<file path="src/rtl/serial_sub_golden_if.sv">
//============================================================================
// Module   : serial_sub_golden_if
// Brief    : Bit-serial subtractor stream bundle (bit inputs, result outputs)
// Revision : 1.0 - initial release
//============================================================================
`timescale 1ns/1ps
`default_nettype none

interface serial_sub_golden_if;
    logic en;
    logic start;
    logic A;
    logic B;
    logic Bin;
    logic diff;
    logic diff_valid;
    logic word_done;
    logic Bout;

    modport master (
        output en, start, A, B, Bin,
        input  diff, diff_valid, word_done, Bout
    );

    modport slave (
        input  en, start, A, B, Bin,
        output diff, diff_valid, word_done, Bout
    );
endinterface

`default_nettype wire

</file>
<file path="src/rtl/serial_sub_golden.sv">
//============================================================================
// Module   : serial_sub_golden
// Brief    : Registered bit-serial LSB-first full subtractor, A - B - Bin
// Revision : 1.0 - initial release
//============================================================================
`timescale 1ns/1ps
`default_nettype none

module serial_sub_golden #(
    parameter int WIDTH = 8
) (
    input  logic                 clk,
    input  logic                 rst_n,
    serial_sub_golden_if.slave   bus
);

    localparam int                 c_CNT_W = $clog2(WIDTH + 1);
    localparam logic [c_CNT_W-1:0] c_LAST  = c_CNT_W'(WIDTH - 1);

    typedef enum logic [0:0] {
        IDLE = 1'b0,
        RUN  = 1'b1
    } state_t;

    state_t               r_state;
    state_t               w_state_nxt;
    logic                 r_a, r_b, r_bin, r_en, r_start;
    logic                 r_borrow, w_borrow_nxt;
    logic [c_CNT_W-1:0]   r_cnt, w_cnt_nxt;
    logic                 r_diff, w_diff_nxt;
    logic                 r_dv, w_dv_nxt;
    logic                 r_wd, w_wd_nxt;
    logic                 r_bout, w_bout_nxt;

    logic                 w_bin_eff;
    logic                 w_d;
    logic                 w_bo;
    logic                 w_active;
    logic [c_CNT_W-1:0]   w_pos;
    logic                 w_last;

    always_ff @(posedge clk) begin
        if (!rst_n) begin
            r_a     <= 1'b0;
            r_b     <= 1'b0;
            r_bin   <= 1'b0;
            r_en    <= 1'b0;
            r_start <= 1'b0;
        end else begin
            r_a     <= bus.A;
            r_b     <= bus.B;
            r_bin   <= bus.Bin;
            r_en    <= bus.en;
            r_start <= bus.start;
        end
    end

    // A start bit restarts the word from bit 0 even while a word is in flight.
    assign w_bin_eff = r_start ? r_bin : r_borrow;
    assign w_d       = r_a ^ r_b ^ w_bin_eff;
    assign w_bo      = (~r_a & r_b) | (~(r_a ^ r_b) & w_bin_eff);
    assign w_active  = r_en & (r_start | (r_state == RUN));
    assign w_pos     = r_start ? '0 : r_cnt;
    assign w_last    = (w_pos == c_LAST);

    always_comb begin
        w_state_nxt  = r_state;
        w_cnt_nxt    = r_cnt;
        w_borrow_nxt = r_borrow;
        w_diff_nxt   = r_diff;
        w_dv_nxt     = 1'b0;
        w_wd_nxt     = 1'b0;
        w_bout_nxt   = r_bout;
        if (w_active) begin
            w_state_nxt  = w_last ? IDLE : RUN;
            w_cnt_nxt    = w_pos + c_CNT_W'(1);
            w_borrow_nxt = w_bo;
            w_diff_nxt   = w_d;
            w_dv_nxt     = 1'b1;
            w_wd_nxt     = w_last;
            if (w_last) begin
                w_bout_nxt = w_bo;
            end
        end
    end

    always_ff @(posedge clk) begin
        if (!rst_n) begin
            r_state  <= IDLE;
            r_cnt    <= '0;
            r_borrow <= 1'b0;
            r_diff   <= 1'b0;
            r_dv     <= 1'b0;
            r_wd     <= 1'b0;
            r_bout   <= 1'b0;
        end else begin
            r_state  <= w_state_nxt;
            r_cnt    <= w_cnt_nxt;
            r_borrow <= w_borrow_nxt;
            r_diff   <= w_diff_nxt;
            r_dv     <= w_dv_nxt;
            r_wd     <= w_wd_nxt;
            r_bout   <= w_bout_nxt;
        end
    end

    assign bus.diff       = r_diff;
    assign bus.diff_valid = r_dv;
    assign bus.word_done  = r_wd;
    assign bus.Bout       = r_bout;

endmodule

`default_nettype wire

</file>
<file path="src/flat_wrapper.sv">
// flat-port wrapper written by rule: the top's interface ports become plain ports
module serial_sub_golden_flat 
#(
    parameter int WIDTH = 8
)
  (clk, rst_n, bus_en, bus_start, bus_A, bus_B, bus_Bin, bus_diff, bus_diff_valid, bus_word_done, bus_Bout);
  serial_sub_golden_if bus_i ();
  input  logic clk;
  input  logic rst_n;
  input wire logic [$bits(bus_i.en)-1:0] bus_en;
  input wire logic [$bits(bus_i.start)-1:0] bus_start;
  input wire logic [$bits(bus_i.A)-1:0] bus_A;
  input wire logic [$bits(bus_i.B)-1:0] bus_B;
  input wire logic [$bits(bus_i.Bin)-1:0] bus_Bin;
  output wire logic [$bits(bus_i.diff)-1:0] bus_diff;
  output wire logic [$bits(bus_i.diff_valid)-1:0] bus_diff_valid;
  output wire logic [$bits(bus_i.word_done)-1:0] bus_word_done;
  output wire logic [$bits(bus_i.Bout)-1:0] bus_Bout;
  assign bus_i.en = bus_en;
  assign bus_i.start = bus_start;
  assign bus_i.A = bus_A;
  assign bus_i.B = bus_B;
  assign bus_i.Bin = bus_Bin;
  assign bus_diff = bus_i.diff;
  assign bus_diff_valid = bus_i.diff_valid;
  assign bus_word_done = bus_i.word_done;
  assign bus_Bout = bus_i.Bout;
  serial_sub_golden #(.WIDTH(WIDTH)) u_core (.clk(clk), .rst_n(rst_n), .bus(bus_i));
endmodule
</file>
<file path="config.mk">
export PLATFORM = asap7
export DESIGN_NAME = serial_sub_golden_flat
export DESIGN_NICKNAME = d
export VERILOG_FILES = /design/src/rtl/serial_sub_golden_if.sv /design/src/rtl/serial_sub_golden.sv /design/src/flat_wrapper.sv
export SDC_FILE = /design/constraint.sdc
export NUM_CORES = 1
export LEC_CHECK = 0
export BUFFER_PORTS_ARGS = -buffer_cell BUFx3_ASAP7_75t_R
export CORE_AREA = 1 1 5.2 5.4
export CORNER = BC
export DETAILED_ROUTE_END_ITERATION = 10
export DIE_AREA = 0 0 6.2 6.4
export PLACE_DENSITY = 0.74
export SYNTH_ARGS = -nofsm -noshare
export SYNTH_HDL_FRONTEND = slang
export SYNTH_SLANG_ARGS = --single-unit
</file>
<file path="constraint.sdc">
# times in ps, capacitances in fF
create_clock -name clk -period 190 [get_ports clk]
set_input_delay 19 -clock clk [delete_from_list [all_inputs] [get_ports clk]]
set_output_delay 19 -clock clk [all_outputs]
set_load 0.5 [all_outputs]
</file>
== Yosys cells after proc, flatten, opt, wreduce, memory -nomap -nowiden ==
Index checks and enable logic that the tools add are counted.
Operators by class
  add/sub/neg operators: 1
  equality and inequality tests: 1
  bitwise logic cells: 9
  multiplexer cells: 4
  reductions and logical operators: 2
Operators by type and width (count)
  $add A4 B1 Y4 const B: 1
  $eq A4 B3 Y1 const B: 1
  $mux W4: 1
  $reduce_and A2 Y1: 2
  $and A1 B1 Y1: 3
  $mux W1: 3
  $not A1 Y1: 2
  $or A1 B1 Y1: 2
  $xor A1 B1 Y1: 2
Storage, ports and cells
  register bits after elaboration: 15
  logic and storage cells: 29
  output and inout bits: 4
  input port bits: 7

== Depth between registers and ports, before layout ==
Gate-level depths: netlist of the first run.
  word-level depth: 4
  depth in mapped cells: 6
  depth with buffers taken out: 5

== Worst setup path before layout of the first run ==
No wires, ideal clock.
  path kind: flip-flop to flip-flop
  start point: reg u_core.r_start
  end point: reg u_core.r_diff (netlist: u_core.bus.diff)
  setup time: 10.1 ps
  cell stages (with the launch flop): 7
  data required time: 179.9 ps
  arrival time: 148.2 ps
  slack: 31.7 ps
  buffers on the path: 1
  clock period less this slack: 158.3 ps
  cell sequence: DFFHQNx1 BUFx3 AND2x2 AOI21x1 FAx1 OR2x2 OA211x2
Between the ends
  cells in the longest elaborated chain, start to end: 2
  elaborated cells between the ends (all ways): 4
  those cells by class: mux: 1; bitwise: 3
RTL lines
  from (decl): RTL line serial_sub_golden.sv:27  | logic r_a, r_b, r_bin, r_en, r_start;
  from (signal assigned): RTL line serial_sub_golden.sv:54  | r_start <= bus.start;
  $mux W1: RTL line serial_sub_golden.sv:59  | assign w_bin_eff = r_start ? r_bin : r_borrow;
  $xor A1 B1 Y1: RTL line serial_sub_golden.sv:60  | assign w_d = r_a ^ r_b ^ w_bin_eff;
  net u_core.w_d: RTL line serial_sub_golden.sv:36  | logic w_d;
  to (signal assigned): RTL line serial_sub_golden.sv:100  | r_diff <= w_diff_nxt;
  to (decl): RTL line serial_sub_golden.sv:30  | logic r_diff, w_diff_nxt;
The timed path passes the listed nets, and every way through them passes these cells.
A chain may end at the register's enable or synchronous reset.

== Worst setup path after layout of the first run ==
Same ends and word-level chain as after synthesis.

==> impl_results.md, run 1 <==
- Status: complete, no violations
- Die Y-Extent: 6.40 µm
- Kind of critical path: reg -> reg
- Sequential share of the synthesized area: between 50% and 60%
- Die area: 39.7 µm²
- Yosys reg bits: 15
- Synth Area per Inst: 0.135 µm²
- Slew headroom: 89.2%
- DR DRC count: 0
- Peak Freq: 6670 MHz
- Drt wl/cell: between 1 and 1.5 µm
- Clock buffer count from CTS: 3
- Via count: 576
- CTS tree: built
- Vias in the first global route: about 550
- CP arrival: 183 ps
- M4 WL: 14 µm
- Fill cells: 103
- Num ports: 11
- M3 wire length: 56 µm
- Global-route wire length before repair: 208 µm
- Share of cells above drive strength 1: 48.2%
- Type of origin of the critical path: flip-flop
- Cells after synthesis: 65
- DP HPWL: 88.2 µm
- Pre-antenna DRT Iters: 2
- GP Congestion: 0.481
- Row cnt: 16
- CP Capture Type: flip-flop
- Tcrit/Tclk final: 78.9%
- Final ANT Viol Nets: 0
- IO buf count: 10
- Via density: 5.01
- Core ar.: 18.0 µm²
- Peak supply drop: 0.00633 V
- Slowest-stage cell, CP: DFFHQNx1
- Finish-stage setup viols: 0
- Worst path bufs/invs: 0
- DR iter-0 viols: 5
- Post-CTS sizing: 0
- Least-Margin Pin Slew: 34.6 ps
- CP Cell Sequence: AND2x2 > AOI21x1 > FAx1 > OR2x2 > OA211x2
- Fin nets: 92
- Area Overhead vs Synth: 29.2%
- Clock-pin slew on the worst setup and hold paths: between 20 and 25 ps
- Crit Path Max Fanout: 4
- Wl on M2: 41 µm
- RSZ-0062 raised after global routing: no
- Overall routed net length: 116 µm
- Slowest cell delay on critical path: roughly 47 ps
- Gr usage total: 4.27%
- Clock latency on the worst-skew pair: between 30 and 40 ps
- CTS Sinks: 15
- Worst hold path class: in -> reg
- Grt total ovfl: 0
- Pins over their slew limit: 0
- Final Hold Vio Count: 0
- Synthesis Warnings: 1
- Starting Density: about half
- Clk root buf: BUFx2
- Max-cap violations: 0
- N_diodes: 0
- Distinct cell type count after synthesis: 22
- Crit path required time: 223 ps
- Layout Skew: about 2.6 ps
- # Post-CTS Setup Buffers: 0
- Die Wd: 6.20 µm
- Syn nets: 73
- H-Tree Depth: 1
- Placed Instances: between 100 and 150
- Largest net degree at the start of global routing: 19
- Final std cells w/o fill: 115
- Hold buffers post-CTS: 5
- Cell Area, Synth: about 9 µm²
- Pwr dens: 21600 nW/µm²
- Pleak: 7.05 nW
- Worst path top cell family by delay: flip-flops
- Setup_tns: 0 ps
- Largest buffer count on any clock path: 2
- Fin crit period: 150 ps
cell type report:
type                            instances  area (µm²)  area share, %
Clock buffer                            4       0.452           4.00
Inverter                               13       0.583           5.16
Multi-Input combinational cell         35        3.63           32.1
Sequential cell                        15        4.37           38.7
Tap cell                               32       0.933           8.26
Timing Repair Buffer                   16        1.33           11.7
flip-flops by register name, summed over array words and instances, names as in the netlist:
name / count
u_core.bus.Bout: 1
u_core.bus.diff: 1
u_core.bus.diff_valid: 1
u_core.bus.word_done: 1
u_core.r_a: 1
u_core.r_b: 1
u_core.r_bin: 1
u_core.r_borrow: 1
u_core.r_cnt: 4
u_core.r_en: 1
u_core.r_start: 1
u_core.r_state: 1
metrics by stage:
stage               power [mW]  utilization, %  hold WS, ps  instance area, µm²  worst slack [ps]
finish                   0.244            62.9         7.22                11.3              40.0
global route             0.249            62.9         6.32                11.3              35.2
CTS                      0.245            62.9         7.33                11.3              40.0
detailed placement       0.150            58.4         32.0                10.5              34.7
global placement         0.150            58.4         31.9                10.5              36.4
floorplan                0.144               -         21.2                8.75              31.7
tightest hold or removal path: stages:
cell	delay, ps
BUFx2	10
BUFx3	11
AND2x2	12
power breakdown:
part	switching, mW	total [mW]	internal [mW]
Clock	0.0394	0.0961	0.0567
Combinational	0.00951	0.0222	0.0127
Sequential	0.00317	0.125	0.122
Total	0.0521	0.244	0.192
path summary, 6_finish.rpt:
| kind | from | to | slack (ps) | depth (start not counted) |
|---|---|---|---|---|
| worst min-delay path | bus_B | u_core.r_b | 7 | 3 |
| worst max-delay path | u_core.r_start | u_core.bus.diff | 40 | 5 |
| worst min register to register | u_core.bus.diff | u_core.bus.diff | 52 | 2 |
| worst max register to register | u_core.r_start | u_core.bus.diff | 40 | 5 |
cells in the mapped netlist:
cell type	number	share of area (%)
DFFHQNx1	15	50
INVx1	12	6.0
AND2x2	8	8.0
OA211x2	5	6.7
OR2x2	3	3.0
AND4x1	2	2.3
AO21x1	2	2.0
AOI21x1	2	2.7
NAND2x1	2	2.0
OR3x1	2	2.0
AND3x1	1	1.0
AND5x1	1	1.3
AO33x2	1	1.7
BUFx2	1	0.83
BUFx3	1	1.0
FAx1	1	2.3
INVx2	1	0.67
NOR2x1	1	1.0
OA21x2	1	1.2
OR4x1	1	1.2
OR5x1	1	1.3
XNOR2x2	1	1.8
routing by layer:
layer	GRT usage, %	up-vias	part of all wire, %
M1	-	247	-
M2	8.37	291	35
M3	8.11	31	48
M4	2.50	7	12
M5	2.16	0	3.4
M6	0	0	0
M7	0	-	0
cell families (layout without fill, tap and decap cells):
kind of cell | after synthesis | in the layout | synth area share (%)
buffers and inverters | 15 | 33 | 8.50
adder cells (fa/ha/maj) | 1 | 1 | 2.33
AO/OA/AOI/OAI | 11 | 11 | 14.2
AND/OR/NAND/NOR | 22 | 22 | 23.2
XOR/XNOR | 1 | 1 | 1.83
flip-flops | 15 | 15 | 50.0
cells in the final DEF, fill, tap and decap left out, drive strengths merged, types with 2 or more instances in the layout:
cell	instances
NAND2	2
AND4	2
DFFHQN	15
INV	13
OR2	3
AOI21	2
AO21	2
AND2	8
OR3	2
BUF	20
OA211	5
Note: power is estimated with default switching activity, not from simulation.
==> run 2: changes to the inputs <==
--- a/config.mk
+++ b/config.mk
@@ -5,12 +5,13 @@
 export SDC_FILE = /design/constraint.sdc
 export NUM_CORES = 1
 export LEC_CHECK = 0
+export ABC_AREA = 1
 export BUFFER_PORTS_ARGS = -buffer_cell BUFx3_ASAP7_75t_R
-export CORE_AREA = 1 1 5.2 5.4
+export CORE_AREA = 1 1 5.6 5.8
 export CORNER = BC
 export DETAILED_ROUTE_END_ITERATION = 10
-export DIE_AREA = 0 0 6.2 6.4
-export PLACE_DENSITY = 0.74
+export DIE_AREA = 0 0 6.6 6.8
+export PLACE_DENSITY = 0.72
 export SYNTH_ARGS = -nofsm -noshare
 export SYNTH_HDL_FRONTEND = slang
 export SYNTH_SLANG_ARGS = --single-unit
==> constraint.sdc (replaced) <==
# times in ps, capacitances in fF
create_clock -name clk -period 130 [get_ports clk]
set_input_delay 13 -clock clk [delete_from_list [all_inputs] [get_ports clk]]
set_output_delay 13 -clock clk [all_outputs]
set_load 0.5 [all_outputs]
==> impl_results.md, run 2 <==
- Top-count cell post-synth: DFFHQNx1
- Final core occ: between 60% and 70%
- Core ar.: 20.8 µm²
- GR Util M3: 8.91%
- Failing checks: negative setup slack
- Slew headroom: 86.7%
- Peak supply drop: 0.00924 V
- Die Y-Extent: between 6 and 7 µm
- DR iter-0 viols: 8
- Die Wd: 6.60 µm
- Max-cap violations: 0
- Worst path top cell family by delay: flip-flops
- N_diodes: 0
- Clock-pin slew on the worst setup and hold paths: ~20 ps
- Tcrit/Tclk final: 113%
- Largest net degree at the start of global routing: 13
- Gr usage total: 4.51%
- GP Congestion: 0.459
- Status: complete, but fails checks
- IO buf count: 10
- H-Tree Depth: 1
- Clock latency on the worst-skew pair: 32 ps
- Final Instance Area: 14.3 µm²
- Peak Freq: 6810 MHz
- CTS Sinks: 15
- Async SR Flop Fraction: 0%
- DP HPWL: 104 µm
- Largest buffer count on any clock path: 2
- Seq pwr share: a little under 50%
- Cells after synthesis: 72
- Die area: 44.9 µm²
- Starting Density: 46.8%
- Most flops, register: u_core.r_cnt
- Logic pwr share: 13.0%
- Pwr dens: 25900 nW/µm²
- Crit path required time: around 160 ps
- Setup_tns: -98.1 ps
- Worst path bufs/invs: 0
- Distinct cell type count after synthesis: 19
- Vias in the first global route: 605
- Share of cells above drive strength 1: a little over half
- Post-synth top flop: DFFHQNx1
- Most common cell on crit path: AO21x1
- Total stage count of the critical path: 6
- Syn nets: 80
- Hold depth: 4
- DR DRC count: 0
- Synth Area per Inst: roughly 0.14 µm²
- Clock power share: 38.0%
- Yosys top cell area share: 44.8%
- Tightest hold margin: 9.30 ps
- Grt total ovfl: 0
- Kind of critical path: reg -> reg
- Switching Share: 22.3%
- Final std cells w/o fill: 142
- Finish-stage setup viols: 9
- Cell Area, Synth: 9.75 µm²
- Overall routed net length: roughly 140 µm
- Least-Margin Pin Slew: 42.4 ps
- Psw: 0.0827 mW
- Num ports: 11
- Global-route wire length before repair: 242 µm
- Most used routing layer: M3
- Commonest non-fill, non-tap cell in the layout: BUFx3
- Type of origin of the critical path: flip-flop
- Final worst setup slack: -16.8 ps
- Sequential share of the synthesized area: roughly 45%
- Global routing usage on M2: 8.68%
- Final Hold Vio Count: 0
- Row cnt: 17
- Slowest-stage cell, CP: DFFHQNx1
- Placed Instances: approximately 130
- Area Overhead vs Synth: 46.9%
- CP Capture Type: flip-flop
- Internal Power: 0.288 mW
- Commonest non-fill, non-tap cells in the layout: BUFx3 (20), DFFHQNx1 (15), BUFx2 (14)
- Via count: ~650
- Yosys reg bits: 15
- Pleak: 9.55 nW
- Via density: 4.56
- Crit Path Max Fanout: 4
- Pre-antenna DRT Iters: 2
- Final ANT Viol Nets: 0
- Clk root buf: BUFx2
- RSZ-0062 raised after global routing: yes
- Slowest cell delay on critical path: 48 ps
- M4 usage: 2.76%
- Layout Skew: between 2 and 2.5 ps
- Worst hold path class: in -> reg
- Synthesis Warnings: 1
- Post-synth top area cell: DFFHQNx1
- Post-synth top cells: DFFHQNx1 (15), INVx1 (12), AND2x2 (7)
- CTS tree: built
- CP Cell Sequence: NOR2x1 > AO21x1 > FAx1 > NOR2x2 > AO21x1 > AND2x4
- Synth top area cells: DFFHQNx1 (45%), AND2x2 (6.3%), AOI21x1 (6.0%)
- Pins over their slew limit: 0
- Clock buffer count from CTS: 3
- Fin nets: 117
- Max FFs per register: 4
- CP arrival: 180 ps
- Drt wl/cell: 0.958 µm
- Fin crit period: 147 ps
- R2R cell count: 6
- Area after DPL: 12.4 µm²
[run 2: cell count changes in the layout (fill, tap and decap cells not counted), moves of 3 or more]
| cell | before | now |
|---|---|---|
| BUFx2 | 8 | 14 |
| AO21x1 | 2 | 5 |
| AOI21x1 | 2 | 5 |
| BUFx3 | 11 | 20 |
| BUFx6f | 0 | 3 |
| NOR2x1 | 1 | 5 |
| OA21x2 | 1 | 4 |
| OR2x2 | 3 | 0 |
| OAI21x1 | 0 | 3 |
| OA211x2 | 5 | 0 |
[run 2: power by group through the flow]
stage | clock network (mW) | logic [mW] | registers (mW)
4_1_cts | 0.144 | 0.0449 | 0.182
3_5_place_dp | 0 | 0.0371 | 0.188
2_1_floorplan | 0 | 0.0247 | 0.188
3_3_place_gp | 0 | 0.0368 | 0.188
5_1_grt | 0.150 | 0.0502 | 0.182
6_report | 0.141 | 0.0482 | 0.182
[run 2: logic make-up after synthesis]
group           after synthesis  synth area share [%]
fa+ha+maj                     1                  2.09
compound gates               17                  18.2
flops                        15                  44.8
simple gates                 22                  25.1
buf+inv                      17                  9.72
[run 2: area by class of cell]
| class | instances | area (µm²) |
|---|---|---|
| Sequential cell | 15 | 4.37 |
| Timing Repair Buffer | 34 | 2.99 |
| Inverter | 15 | 0.773 |
| Tap cell | 34 | 0.991 |
| Clock buffer | 4 | 0.452 |
| Fill cell | 93 | 6.49 |
| Multi-Input combinational cell | 40 | 4.75 |
[run 2: routing by layer]
layer,wire length [µm],share of wire (%)
M5,4,2.9
M2,53,39
M7,0,0
M3,66,49
M6,0,0
M4,11,8.1
[run 2: per-stage QoR]
step / worst slack (ps) / total power [mW]
floorplan: -22.6 / 0.213
global placement: -18.2 / 0.225
detailed placement: -21.3 / 0.225
CTS: -18.0 / 0.371
global route: -20.8 / 0.382
finish: -16.8 / 0.371
[run 2: tightest hold or removal path, cell delays in order]
cell	delay, ps
BUFx2	11
BUFx3	18
OAI21x1	7
AOI21x1	5
[run 2: worst paths after layout]
| path | startpoint | endpoint | slack (ps) |
|---|---|---|---|
| max | u_core.r_start | u_core.r_borrow | -17 |
| min | rst_n | u_core.r_cnt[2] | 9 |
| max reg2reg | u_core.r_start | u_core.r_borrow | -17 |
| min reg2reg | u_core.bus.Bout | u_core.bus.Bout | 44 |
[run 2: repair_timing]
action / 4_1_cts / 5_1_grt
endpoints found under the setup margin: 8 / 10
gates resized for setup: 7 / 0
hold endpoints to repair: 9 / 5
hold buffers: 6 / 5
setup buffers: 2 / 0
pin swaps: 11 / 3
